===== src/rtl/vga_pkg.sv =====
// Shared encodings for the VGA pattern sequencer: displayed modes, FSM states,
// start-of-frame pixel position and small helpers.
package vga_pkg;

  typedef enum logic [1:0] {
    MODE_PATT2 = 2'd0,
    MODE_PATT1 = 2'd1,
    MODE_XOR   = 2'd2,
    MODE_BLANK = 2'd3
  } mode_t;

  typedef enum logic [1:0] {
    ST_SHOW  = 2'd0,
    ST_PEND  = 2'd1,
    ST_BLANK = 2'd2
  } state_t;

  localparam int unsigned SOF_ROW = 0;
  localparam int unsigned SOF_COL = 0;

  function automatic int unsigned cnt_width(input int unsigned n);
    return (n > 1) ? $clog2(n) : 1;
  endfunction

  // Auto-cycle order: PATT2 -> PATT1 -> XOR -> PATT2
  function automatic mode_t next_auto(input mode_t m);
    case (m)
      MODE_PATT2: return MODE_PATT1;
      MODE_PATT1: return MODE_XOR;
      default:    return MODE_PATT2;
    endcase
  endfunction

endpackage


===== src/rtl/switch_debounce.sv =====
// Two-flop synchroniser followed by a debouncer: the level follows the input
// only after DEBOUNCE_CYCLES consecutive synchronised samples that differ from it.
module switch_debounce
  import vga_pkg::*;
#(
  parameter int unsigned DEBOUNCE_CYCLES = 1000000
) (
  input  logic clk_i,
  input  logic reset_i,
  input  logic sw_i,
  output logic level_o
);

  localparam int unsigned   CW       = cnt_width(DEBOUNCE_CYCLES);
  localparam logic [CW-1:0] CNT_LAST = CW'(DEBOUNCE_CYCLES - 1);

  logic          r_sync1;
  logic          r_sync2;
  logic          r_level;
  logic [CW-1:0] r_cnt;

  always_ff @(posedge clk_i) begin
    if (reset_i) begin
      r_sync1 <= 1'b0;
      r_sync2 <= 1'b0;
      r_level <= 1'b0;
      r_cnt   <= '0;
    end else begin
      r_sync1 <= sw_i;
      r_sync2 <= r_sync1;
      if (r_sync2 == r_level) begin
        r_cnt <= '0;
      end else if (r_cnt == CNT_LAST) begin
        r_level <= r_sync2;
        r_cnt   <= '0;
      end else begin
        r_cnt <= r_cnt + 1'b1;
      end
    end
  end

  assign level_o = r_level;

endmodule


===== src/rtl/vga_pattern_sequencer.sv =====
// Frame-synchronous pattern selector in front of the VGA driver: debounced
// switches or an auto-cycle choose a pattern, swapped only at start of frame.
module vga_pattern_sequencer
  import vga_pkg::*;
#(
  parameter int unsigned DEBOUNCE_CYCLES = 1000000,
  parameter int unsigned FRAMES_PER_MODE = 120,
  parameter int unsigned BLANK_FRAMES    = 1
) (
  input  logic       clk_i,
  input  logic       reset_i,
  input  logic       switch1_i,
  input  logic       switch2_i,
  input  logic       auto_i,
  input  logic [8:0] row_i,
  input  logic [9:0] column_i,
  input  logic [2:0] rgb1_i,
  input  logic [2:0] rgb2_i,
  output logic [2:0] rgb_o,
  output logic [1:0] mode_o,
  output logic       busy_o,
  output logic       sof_o
);

  localparam int unsigned   FW         = cnt_width(FRAMES_PER_MODE);
  localparam int unsigned   BW         = cnt_width(BLANK_FRAMES);
  localparam logic [FW-1:0] FRAME_LAST = FW'(FRAMES_PER_MODE - 1);
  localparam logic [BW-1:0] BLANK_LAST = BW'(BLANK_FRAMES - 1);

  logic w_sw1;
  logic w_sw2;
  logic w_auto;
  logic w_z;
  mode_t w_req;
  logic [2:0] w_rgb;

  state_t        r_state;
  mode_t         r_cur;
  mode_t         r_tgt;
  mode_t         r_mode;
  mode_t         r_auto_idx;
  logic          r_busy;
  logic          r_z_d;
  logic          r_sof;
  logic [BW-1:0] r_blank_cnt;
  logic [FW-1:0] r_frame_cnt;

  switch_debounce #(.DEBOUNCE_CYCLES(DEBOUNCE_CYCLES)) u_deb_sw1 (
    .clk_i(clk_i), .reset_i(reset_i), .sw_i(switch1_i), .level_o(w_sw1)
  );
  switch_debounce #(.DEBOUNCE_CYCLES(DEBOUNCE_CYCLES)) u_deb_sw2 (
    .clk_i(clk_i), .reset_i(reset_i), .sw_i(switch2_i), .level_o(w_sw2)
  );
  switch_debounce #(.DEBOUNCE_CYCLES(DEBOUNCE_CYCLES)) u_deb_auto (
    .clk_i(clk_i), .reset_i(reset_i), .sw_i(auto_i), .level_o(w_auto)
  );

  assign w_z = (row_i == 9'(SOF_ROW)) && (column_i == 10'(SOF_COL));

  always_comb begin
    w_req = MODE_PATT2;
    if (w_auto)         w_req = r_auto_idx;
    else if (w_sw2)     w_req = MODE_XOR;
    else if (w_sw1)     w_req = MODE_PATT1;
  end

  always_ff @(posedge clk_i) begin
    if (reset_i) begin
      r_state     <= ST_SHOW;
      r_cur       <= MODE_PATT2;
      r_tgt       <= MODE_PATT2;
      r_mode      <= MODE_PATT2;
      r_auto_idx  <= MODE_PATT2;
      r_busy      <= 1'b0;
      r_z_d       <= 1'b0;
      r_sof       <= 1'b0;
      r_blank_cnt <= '0;
      r_frame_cnt <= '0;
    end else begin
      // z holds for a whole pixel; only its rising edge marks the frame start
      r_z_d <= w_z;
      r_sof <= w_z & ~r_z_d;

      if (!w_auto) begin
        r_frame_cnt <= '0;
      end else if (r_sof && (r_state == ST_SHOW)) begin
        if (r_frame_cnt == FRAME_LAST) begin
          r_frame_cnt <= '0;
          r_auto_idx  <= next_auto(r_auto_idx);
        end else begin
          r_frame_cnt <= r_frame_cnt + 1'b1;
        end
      end

      case (r_state)
        ST_SHOW: begin
          if (w_req != r_cur) begin
            r_state <= ST_PEND;
            r_busy  <= 1'b1;
          end
        end
        ST_PEND: begin
          if (r_sof) begin
            if (w_req == r_cur) begin
              r_state <= ST_SHOW;
              r_busy  <= 1'b0;
            end else begin
              r_tgt       <= w_req;
              r_blank_cnt <= '0;
              r_mode      <= MODE_BLANK;
              r_state     <= ST_BLANK;
            end
          end
        end
        ST_BLANK: begin
          if (r_sof) begin
            if (r_blank_cnt == BLANK_LAST) begin
              r_cur       <= r_tgt;
              r_mode      <= r_tgt;
              r_state     <= ST_SHOW;
              r_busy      <= 1'b0;
              r_blank_cnt <= '0;
            end else begin
              r_blank_cnt <= r_blank_cnt + 1'b1;
            end
          end
        end
        default: begin
          r_state <= ST_SHOW;
          r_busy  <= 1'b0;
        end
      endcase
    end
  end

  always_comb begin
    w_rgb = '0;
    if (!reset_i) begin
      case (r_mode)
        MODE_PATT2: w_rgb = rgb2_i;
        MODE_PATT1: w_rgb = rgb1_i;
        MODE_XOR:   w_rgb = rgb1_i ^ rgb2_i;
        default:    w_rgb = '0;
      endcase
    end
  end

  assign rgb_o  = w_rgb;
  assign mode_o = r_mode;
  assign busy_o = r_busy;
  assign sof_o  = r_sof;

endmodule


===== config.mk =====
export PLATFORM = ihp-sg13g2
export DESIGN_NAME = vga_pattern_sequencer
export DESIGN_NICKNAME = d
export VERILOG_FILES = /design/src/rtl/vga_pkg.sv /design/src/rtl/switch_debounce.sv /design/src/rtl/vga_pattern_sequencer.sv
export SDC_FILE = /design/constraint.sdc
export NUM_CORES = 1
export LEC_CHECK = 0
export BUFFER_PORTS_ARGS = -buffer_cell sg13g2_buf_1
export CAP_MARGIN = 20
export CORE_MARGIN = 22
export CORE_UTILIZATION = 59
export CTS_CLUSTER_SIZE = 7
export DETAILED_ROUTE_END_ITERATION = 7
export PLACE_DENSITY = 0.85
export SLEW_MARGIN = 20
export SYNTH_ARGS = -nofsm -noshare
export SYNTH_HDL_FRONTEND = slang
export SYNTH_SLANG_ARGS = --single-unit

===== constraint.sdc =====
create_clock -name clk_i -period 1.5 [get_ports clk_i]
set_input_delay 0.15 -clock clk_i [delete_from_list [all_inputs] [get_ports clk_i]]
set_output_delay 0.15 -clock clk_i [all_outputs]
set_load 0.01 [all_outputs]

==> metrics.md, run 1 <==
| Metric | Value |
|---|---|
| Status | `finished with violations` |
| Failing checks | `max-fanout violations` |
| Vias | `3,305` |
| Detailed placement HPWL | `8.83 mm` |
| Clock sink total | `89` |
| Crit-path max FO | `8` |
| #FFs+latches synth | `89` |
| Synth Flop Type | `dfrbpq_1` |
| Gr usage total | `0.0631` |
| DR iter-0 viols | `193` |
| Gp weighted congestion | `0.511` |
| Ant. Diodes | `0` |
| PwrDens | `497 mW/mm^2` |
| Area occupied by multi-input gates | `0.00344 mm^2` |
| Synth warn | `1` |
| CTS tree | `done` |
| Fin Setup TNS | `0 ps` |
| CTS root buf | `buf_4` |
| Critical-path cell list | `and4_1 -> nand3_1 -> nor4_2 -> or2_1 -> buf_2 -> nor2_1` |
| Reg2reg setup slack | `130 ps` |
| Internal power | `4.08 mW` |
| Clk network pwr share | `0.295` |
| Cell Count, Final, Fillers Out | `616` |
| Final-report max-slew violation count | `0` |
| Die area | `0.0262 mm^2` |
| Final Setup Violations | `0` |
| Die span in x | `162 um` |
| Mapped cell area | `0.00821 mm^2` |
| Core box area | `0.0138 mm^2` |
| Fin. Hold Viols | `0` |
| Worst vdd ir | `5.46 mV` |
| TAP cells | `0` |
| Crit-path max cell delay | `230 ps` |
| Area Overhead vs Synth | `15.6%` |
| Post-route ant nets | `0` |
| Routed WL per cell | `18.7 um` |
| Grt ovf | `0` |
| Fillers | `653` |
| Clock skew | `5.24 ps` |
| Kind of end point of the critical path | `flop` |
| Placed Cells | `587` |
| Sequential power share | `0.683` |
| Ports | `37` |
| Vias/cell | `5.37` |
| First-pass GRT wire length | `19.3 mm` |
| CP bufs+invs | `1` |
| TritonCTS Buffers | `17` |
| Largest net degree at the start of global routing | `17` |
| Sequential area share after synthesis | `0.531` |
| Leakage | `308 nW` |
| Total Wirelength | `11.5 mm` |
| Max-fanout violation count | `1` |
| Synth Instances | `466` |
| Distinct cells, synth | `32` |
| DRC | `0` |
| Clock Tree Buf Depth | `2` |
| Achievable frequency | `730 MHz` |
| Crit path time final | `1370 ps` |
| H-tree Lvls | `4` |
| Comb power frac | `0.022` |
| Switching power | `643 uW` |
| Delay-heaviest family, CP | `simple AND/OR/NAND/NOR gates` |
| DP Worst Slack | `139 ps` |
| Worst-Margin Slew | `318 ps` |
| Max Cap Viol | `0` |
| Worst hold path class | `in2reg` |
| Setup bufs post-CTS | `0` |
| Final WS setup | `131 ps` |
| Starting Density | `0.596` |
| IO Port Bufs | `36` |
| Clock Latency Late Sink | `330 ps` |
| WP data arrival | `1590 ps` |
| Data required, critical path | `1720 ps` |
| Max transition margin | `0.873` |
| Clock transition at path regs | `30 ps` |
| FP Rows | `31` |
| Crit path launch type | `flop` |
| Vias in the first global route | `3,296` |
| RSZ-0062 raised after global routing | `false` |
| 1st-pass router iterations | `4` |
| Switching Share | `0.136` |
| Antenna violations before repair | `0` |
| Post-Syn Area per Cell | `17.6 um^2` |
| Die Ht | `162 um` |
| Layout cell share with drive strength beyond 1 | `0.0406` |
| Slowest CP cell | `and4_1` |
| CP Class | `reg2reg` |
| Period utilization | `0.913` |
| Nets | `641` |
| Register Area | `0.00436 mm^2` |
## Yosys cell counts, drive strengths merged (6+ instances only)
cell,instances,area share
dfrbpq,89,0.53
nor2,83,0.074
xor2,34,0.060
xnor2,29,0.051
nand2,26,0.023
buf,24,0.035
a21oi,21,0.023
inv,21,0.014
nand4,21,0.028
nand3,19,0.021
nor4,16,0.027
nand2b,15,0.017
nor2b,15,0.017
mux2,10,0.022
nor3,7,0.0077
o21ai,6,0.0066
## power groups by stage
stage                     Combinational (mW)  Sequential (mW)  Clock, mW
after global routing                   0.116             3.22       1.51
after CTS                             0.0983             3.22       1.43
after floorplan                       0.0648             3.26          0
final                                  0.102             3.22       1.39
after global placement                0.0870             3.26          0
after detailed placement              0.0910             3.26          0
## sequential cells by signal, summed over array words and instances (netlist names), 2 cells and up
register	cells
u_deb_sw1.r_cnt	20
mode_o	2
r_cur	2
r_auto_idx	2
r_state	2
r_frame_cnt	7
u_deb_auto.r_cnt	20
u_deb_sw2.r_cnt	20
r_tgt	2
## timing repair
item / CTS / global route
hold buffers: 6 / 0
endpoints found under the hold margin: 5 / 0
resized for setup: 0 / 0
endpoints found under the setup margin: 0 / 1
## area by class of cell
type                    instances  share of cell area
clock buffers                  17              0.0413
clock inverters                 7             0.00401
inverters                      21              0.0120
multi-input cells             331               0.363
flip-flops and latches         89               0.459
tie cells                      89              0.0680
repair buffers                 62              0.0527
## path summary, 6_finish.rpt
path	endpoint	depth (start not counted)	start
max	u_deb_sw2.r_cnt[10]	6	u_deb_sw2.r_cnt[2]
min	r_z_d	4	row_i[6]
max reg2reg	u_deb_sw2.r_cnt[10]	6	u_deb_sw2.r_cnt[2]
min reg2reg	sof_o	1	r_z_d
## metrics by stage
step / util / area [um^2] / hold WS [ps] / power [mW]
global placement: 0.652 / 8980 / 230 / 3.35
floorplan: - / 8850 / 222 / 3.32
global route: 0.689 / 9490 / 1.70 / 4.84
finish: 0.689 / 9490 / 24.0 / 4.72
detailed placement: 0.652 / 8980 / 233 / 3.35
CTS: 0.690 / 9510 / 7.27 / 4.75
## cells by family after synthesis
logic type,count (synthesis),share of synthesized area
XOR/XNOR,63,0.111
other,1,0.000884
AO/OA/AOI/OAI,33,0.0396
buffers and inverters,45,0.0486
multiplexers,10,0.0221
flip-flops,89,0.531
AND/OR/NAND/NOR,225,0.246
## tightest hold or removal path: cells and delay by family
| family | cells | cell delay, ps |
|---|---|---|
| AND/OR/NAND/NOR | 3 | 130 |
| buffers and inverters | 1 | 50 |
## routing by layer
layer	share of wire	wire, um	GRT usage
Metal5	0	0	0
Metal3	0.36	4110	0.0798
Metal2	0.63	7210	0.185
Metal4	0.018	210	0.000524
## layout by cell type, fill, tap and decap left out
master and count:
dfrbpq_1 89, tiehi 89, nor2_1 82, buf_1 54
xor2_1 34, xnor2_1 29, inv_1 28, nand2_1 26
a21oi_1 21, nand4_1 21, nand3_1 19, buf_8 16
nand2b_1 15, nor2b_1 15, nor4_1 12, mux2_1 10
nor3_1 7, o21ai_1 6, nand3b_1 5, and2_1 5
or3_1 5, dlygate4sd3_1 5, nor4_2 4, a221oi_1 3
buf_2 3, and4_1 2, or4_1 2, and3_1 2
or2_1 2, a21o_1 2, a22oi_1 1, nor2_2 1
buf_4 1
Power figures use the tool's default switching activity.
==> run 2: changes to the inputs <==
--- a/config.mk
+++ b/config.mk
@@ -5,7 +5,7 @@
 export SDC_FILE = /design/constraint.sdc
 export NUM_CORES = 1
 export LEC_CHECK = 0
-export BUFFER_PORTS_ARGS = -buffer_cell sg13g2_buf_1
+export BUFFER_PORTS_ARGS = -buffer_cell sg13g2_buf_2
 export CAP_MARGIN = 20
 export CORE_MARGIN = 22
 export CORE_UTILIZATION = 59
==> run 2 against run 1 <==
The run still ends with max-fanout violations unresolved. Power rose by 0.28%. Worst setup slack improved by 22 ps. Hold slack got worse by 11 ps. Sequential power barely moved. Combinational power rose by 13%. Clock power barely moved. Cell area rose by 0.82%.
==> metrics.md, run 2 (synthesis results as in run 1) <==
| Metric | Value |
|---|---|
| Status | `finished with violations` |
| Failing checks | `max-fanout violations` |
| Crit path time final | `1350 ps (-21.6 ps)` |
| Post-route ant nets | `0 (unchanged)` |
| Vias/cell | `5.41 (+0.85%)` |
| 1st-pass router iterations | `4 (unchanged)` |
| Max-fanout violation count | `1 (unchanged)` |
| Clock transition at path regs | `30 ps (about the same)` |
| IO Port Bufs | `36 (unchanged)` |
| Fillers | `638 (-2.3%)` |
| CTS tree | `done` |
| Reg2reg setup slack | `150 ps (+20 ps)` |
| Pwr Total | `4.73 mW (+0.28%)` |
| Grt ovf | `0 (unchanged)` |
| Max transition margin | `0.863 (-0.00993)` |
| DRC | `0 (unchanged)` |
| Kind of end point of the critical path | `flop` |
| Detailed placement HPWL | `9.24 mm (+4.7%)` |
| Starting Density | `0.596 (unchanged)` |
| Layout cell share with drive strength beyond 1 | `0.102 (+0.0617)` |
| Largest net degree at the start of global routing | `17 (unchanged)` |
| Total Wirelength | `12.0 mm (+3.6%)` |
| Crit path launch type | `flop` |
| Final Setup Violations | `0 (unchanged)` |
| Most frequent cells in the layout | `dfrbpq_1 (89), tiehi (89), nor2_1 (82), buf_2 (41), xor2_1 (34)` |
| Fin. Hold Viols | `0 (unchanged)` |
| CTS root buf | `buf_4` |
| Placed Cells | `584 (-0.51%)` |
| Gp weighted congestion | `0.503 (-1.4%)` |
| Core box area | `0.0138 mm^2 (unchanged)` |
| Clock Latency Late Sink | `330 ps (about the same)` |
| DR iter-0 viols | `159 (-18%)` |
| Final Cell Area | `0.00957 mm^2 (+0.82%)` |
| Gr usage total | `0.0648 (+0.00174)` |
| Area Overhead vs Synth | `16.6%` |
| Vias | `3,333 (+0.85%)` |
| Ant. Diodes | `0 (unchanged)` |
| Post-cts gate resize count | `0 (unchanged)` |
| Cell Count, Final, Fillers Out | `616 (unchanged)` |
| Die Ht | `162 um (unchanged)` |
| Clock skew | `2.77 ps (-2.47 ps)` |
| Final WS setup | `153 ps (+21.6 ps)` |
| Clock sink total | `89 (unchanged)` |
| Fin Setup TNS | `0 ps (unchanged)` |
| Clock Tree Buf Depth | `2 (unchanged)` |
| Achievable frequency | `742 MHz (+1.6%)` |
| Fin util | `0.695 (+0.00566)` |
| TAP cells | `0 (unchanged)` |
| Largest regs | `u_deb_auto.r_cnt: 20 flops, u_deb_sw1.r_cnt: 20 flops, u_deb_sw2.r_cnt: 20 flops` |
| CP Class | `reg2reg` |
| Worst vdd ir | `11.4 mV (+110%)` |
| RSZ-0062 raised after global routing | `false` |
| Worst hold path class | `in2reg` |
| Worst hold margin | `13.0 ps (-11.0 ps)` |
| Final-report max-slew violation count | `0 (unchanged)` |
| Die span in x | `162 um (unchanged)` |
| Die area | `0.0262 mm^2 (unchanged)` |
| Routed WL per cell | `19.4 um (+3.6%)` |
| Post-place instance area | `0.00903 mm^2 (+0.53%)` |
| TritonCTS Buffers | `17 (unchanged)` |
| Crit-path max FO | `8 (unchanged)` |
| Worst-Margin Slew | `343 ps (+24.9 ps)` |
| Antenna violations before repair | `0 (unchanged)` |
| First-pass GRT wire length | `20.0 mm (+3.9%)` |
| Ports | `37 (unchanged)` |
| FP Rows | `31 (unchanged)` |
| Max Cap Viol | `0 (unchanged)` |
| Period utilization | `0.898 (-0.0144)` |
| Leakage | `307 nW (-0.29%)` |
| Nets | `641 (unchanged)` |
| Vias in the first global route | `3,426 (+3.9%)` |
| DP Worst Slack | `76.8 ps (-61.9 ps)` |
| H-tree Lvls | `4 (unchanged)` |
| Data required, critical path | `1700 ps (-20 ps)` |
| PwrDens | `494 mW/mm^2 (-0.54%)` |
| WP data arrival | `1550 ps (-40 ps)` |
==> run 2: cell type report <==
type | instances | area, um^2 | share of cell area
Clock buffer | 17 | 392 | 0.0409
Sequential cell | 89 | 4360 | 0.455
Inverter | 21 | 114 | 0.0119
Tie cell | 89 | 646 | 0.0675
Timing Repair Buffer | 62 | 579 | 0.0605
Multi-Input combinational cell | 331 | 3440 | 0.360
Clock inverter | 7 | 38.1 | 0.00398
==> run 2: per-layer routing <==
layer / vias to the layer above / routed length (um) / GRT usage
Metal1: 1836 / - / -
Metal4: 0 / 359 / 0.000698
Metal3: 64 / 4210 / 0.0857
Metal5: - / 0 / 0
Metal2: 1433 / 7380 / 0.185
==> run 2: power breakdown <==
group / internal [mW] / switching, mW
registers: 3.22 / 0.00556
logic: 0.0509 / 0.0645
clock network: 0.817 / 0.575
==> run 2: final timing paths <==
path         depth (start not counted)           startpoint                   end
min reg2reg                          1                r_z_d                 sof_o
min                                  4          column_i[4]                 r_z_d
max                                  8  u_deb_auto.r_cnt[0]  u_deb_auto.r_cnt[12]
max reg2reg                          8  u_deb_auto.r_cnt[0]  u_deb_auto.r_cnt[12]
==> run 2: worst max-delay path: stages, from the launching register on <==
cell	delay (ps)
dfrbpq_1	230
nand4_1	170
buf_1	130
nor3_1	100
buf_1	180
buf_1	150
nand2_1	80
xor2_1	110
nor2_1	60
==> run 2: timing repair <==
item | in CTS | in global routing
endpoints found under the hold margin | 5 | 2
hold buffers | 4 | 2
endpoints found under the setup margin | 0 | 17
setup buffers | 0 | 2
==> run 3: changes to the inputs <==
--- a/config.mk
+++ b/config.mk
@@ -5,13 +5,14 @@
 export SDC_FILE = /design/constraint.sdc
 export NUM_CORES = 1
 export LEC_CHECK = 0
+export ABC_AREA = 1
 export BUFFER_PORTS_ARGS = -buffer_cell sg13g2_buf_2
 export CAP_MARGIN = 20
 export CORE_MARGIN = 22
 export CORE_UTILIZATION = 59
 export CTS_CLUSTER_SIZE = 7
 export DETAILED_ROUTE_END_ITERATION = 7
-export PLACE_DENSITY = 0.85
+export PLACE_DENSITY = 0.82
 export SLEW_MARGIN = 20
 export SYNTH_ARGS = -nofsm -noshare
 export SYNTH_HDL_FRONTEND = slang
==> run 3 against run 2 <==
The flow finishes with violations (max-fanout violations, negative setup slack). Power rose by 1.7%. Global-route usage up 0.77 points. Non-clock buffer count up 71. Clock-buffer cell count increased by 8. Critical path depth is 4 higher. Hold slack better by 4.5 ps. Cell area rose by 5.1%. Synthesized cell count grew 3.9%. Die area shrank 5.1%. First-iteration DRC count increased by 50%. Sequential share of layout area down 2.1 points. Flip-flop and latch count is the same. Critical path type unchanged. Critical endpoint is now u_deb_sw2.r_cnt[17]. Largest cell class unchanged. Largest power group unchanged.
==> metrics.md, run 3 <==
| Metric | Value |
|---|---|
| Post-place instance area | `0.00881 mm^2 (-2.5%)` |
| Register Area | `0.00437 mm^2 (+0.33%)` |
| Vias | `3,859 (+16%)` |
| Top cell type's share of synthesized area | `0.571 (+0.0395)` |
| TAP cells | `0 (unchanged)` |
| Core box area | `0.0124 mm^2 (-9.9%)` |
| Ant. Diodes | `0 (unchanged)` |
| Worst hold path class | `in2reg` |
| CTS tree | `done` |
| Leading post-synthesis cells by cell area | `dfrbpq_1 (57%), nor2_1 (8.6%), nor3_1 (7.7%)` |
| Gr usage total | `0.0725 (+0.00775)` |
| Placed Cells | `632 (+8.2%)` |
| Final Setup Violations | `8 (+8)` |
| Synth Flop Type | `dfrbpq_1` |
| Clock transition at path regs | `40 ps (about the same)` |
| Gp weighted congestion | `0.584 (+16%)` |
| Area occupied by multi-input gates | `0.00301 mm^2 (-13%)` |
| Fin. Hold Viols | `0 (unchanged)` |
| Final Cell Area | `0.0101 mm^2 (+5.1%)` |
| Vias in the first global route | `3,594 (+4.9%)` |
| RSZ-0062 raised after global routing | `true` |
| Period utilization | `1.07 (+0.167)` |
| Kind of end point of the critical path | `flop` |
| Commonest cells post-synth | `nor2_1 (91), dfrbpq_1 (89), inv_1 (70)` |
| Die area | `0.0249 mm^2 (-5.1%)` |
| WP data arrival | `1820 ps (+270 ps)` |
| Worst vdd ir | `8.15 mV (-28%)` |
| Pwr Total | `4.81 mW (+1.7%)` |
| Failing checks | `max-fanout violations, negative setup slack` |
| Post-route ant nets | `0 (unchanged)` |
| Leakage | `209 nW (-32%)` |
| Clock Tree Buf Depth | `2 (unchanged)` |
| Fin util | `0.810 (+0.116)` |
| Starting Density | `0.615 (+0.0196)` |
| PwrDens | `479 mW/mm^2 (-3.2%)` |
| Worst-Margin Slew | `198 ps (-145 ps)` |
| Clock sink total | `89 (unchanged)` |
| Most frequent cells in the layout | `tiehi (89), nor2_1 (85), buf_1 (85), dfrbpq_1 (81), inv_1 (67)` |
| Most common cell after layout, fill and taps aside | `tiehi` |
| Routed WL per cell | `18.3 um (-5.5%)` |
| Die Ht | `158 um (-2.6%)` |
| Clock skew | `8.80 ps (+6.03 ps)` |
| Synth Instances | `484 (+3.9%)` |
| Crit path launch type | `flop` |
| Fillers | `470 (-26%)` |
| Die span in x | `158 um (-2.6%)` |
| First-pass GRT wire length | `20.6 mm (+3.1%)` |
| Ports | `37 (unchanged)` |
| Hold_sp | `row_i[2]` |
| #FFs+latches synth | `89 (unchanged)` |
| Status | `finished with violations` |
| Yosys top cell by area | `dfrbpq_1` |
| Nets | `749 (+17%)` |
| Sequential area share after synthesis | `0.571 (+0.0395)` |
| CP Class | `reg2reg` |
| Crit path from | `u_deb_sw2.r_cnt[1]` |
| Crit path time final | `1600 ps (+251 ps)` |
| Crit-path max FO | `4 (-4)` |
| Vias/cell | `5.27 (-2.6%)` |
| Post-Syn Area per Cell | `15.8 um^2 (-10%)` |
| CTS root buf | `buf_4` |
| Data required, critical path | `1720 ps (+20 ps)` |
| Worst hold margin | `17.5 ps (+4.53 ps)` |
| Distinct cells, synth | `26 (-19%)` |
| Clock Latency Late Sink | `340 ps (about the same)` |
| Largest regs | `u_deb_auto.r_cnt: 20 flops, u_deb_sw1.r_cnt: 20 flops, u_deb_sw2.r_cnt: 20 flops` |
| TritonCTS Buffers | `17 (unchanged)` |
| Achievable frequency | `626 MHz (-16%)` |
| Mapped cell area | `0.00764 mm^2 (-6.9%)` |
| Most frequent cell after synthesis | `nor2_1` |
| Antenna violations before repair | `0 (unchanged)` |
| H-tree Lvls | `4 (unchanged)` |
| DRC | `0 (unchanged)` |
| IO Port Bufs | `36 (unchanged)` |
| Max Cap Viol | `0 (unchanged)` |
| 1st-pass router iterations | `4 (unchanged)` |
| Worst R2R Start | `u_deb_sw2.r_cnt[1]` |
| DR iter-0 viols | `238 (+50%)` |
| Largest net degree at the start of global routing | `17 (unchanged)` |
| Grt ovf | `0 (unchanged)` |
| Final-report max-slew violation count | `0 (unchanged)` |
| Max transition margin | `0.921 (+0.0578)` |
| Detailed placement HPWL | `9.00 mm (-2.7%)` |
| Area Overhead vs Synth | `31.6%` |
| Synth warn | `1 (unchanged)` |
| FP Rows | `29 (-6.5%)` |
| Layout cell share with drive strength beyond 1 | `0.183 (+0.0808)` |
| Max-fanout violation count | `1 (unchanged)` |
| Final WS setup | `-97.9 ps (-251 ps)` |
| Cell Count, Final, Fillers Out | `732 (+19%)` |
| Total Wirelength | `13.4 mm (+12%)` |
-- run 3: critical path, stage by stage (launching register included) --
cell      delay, ps
dfrbpq_2        190
nand2_2          70
nor3_2           80
nand4_1         170
nor3_2          130
nand3_1         140
nor3_2          100
nand3_1         100
buf_1           100
nor3_2          170
buf_1           120
buf_1            80
nor3_2           40
-- run 3: repair_timing --
| item | 4_1_cts | 5_1_grt |
|---|---|---|
| setup buffers | 36 | 43 |
| endpoints found under the hold margin | 5 | 1 |
| resized for setup | 10 | 43 |
| pin swaps | 7 | 21 |
| endpoints found under the setup margin | 7 | 43 |
| hold buffers | 7 | 2 |
-- run 3: final timing paths --
check                        end  slack (ps)  cells after the start
max          u_deb_sw2.r_cnt[17]        -100                     12
min                        r_z_d          20                      4
min reg2reg                sof_o         240                      1
max reg2reg  u_deb_sw2.r_cnt[17]        -100                     12
-- run 3: kinds of logic after synthesis --
logic type | Yosys count | share of synthesized area
other | 1 | 0.000950
DFF | 89 | 0.571
and+or+nand+nor | 278 | 0.321
AOI/OAI and AO/OA | 36 | 0.0437
buffers and inverters | 75 | 0.0546
xor gates and xnor gates | 5 | 0.00950
-- run 3: area by class of cell --
| class | instances | area share |
|---|---|---|
| sequential | 89 | 0.435 |
| multi-input combinational | 319 | 0.299 |
| timing repair buffer | 133 | 0.114 |
| tie | 89 | 0.0642 |
| clock buffer | 25 | 0.0447 |
| inverter | 70 | 0.0397 |
| clock inverter | 7 | 0.00379 |
-- run 3: power by group --
part           switching [mW]  total (mW)  internal [mW]
clock                   0.611        1.49          0.878
combinational          0.0596       0.104         0.0446
sequential            0.00291        3.22           3.22
-- run 3: routing by layer --
layer	vias up	share of wire	wire length (um)	track usage
Metal5	-	0	0	0
Metal4	0	0.050	667	0
Metal3	146	0.38	5100	0.0971
Metal2	1659	0.57	7660	0.207
Metal1	2054	-	-	-
-- run 3: per-stage QoR --
stage               setup slack, ps  setup TNS (ps)
floorplan                     -45.8            -117
global placement               50.5               0
detailed placement            -71.0            -228
CTS                           -5.40           -8.09
global route                   -251           -2380
finish                        -97.9            -516
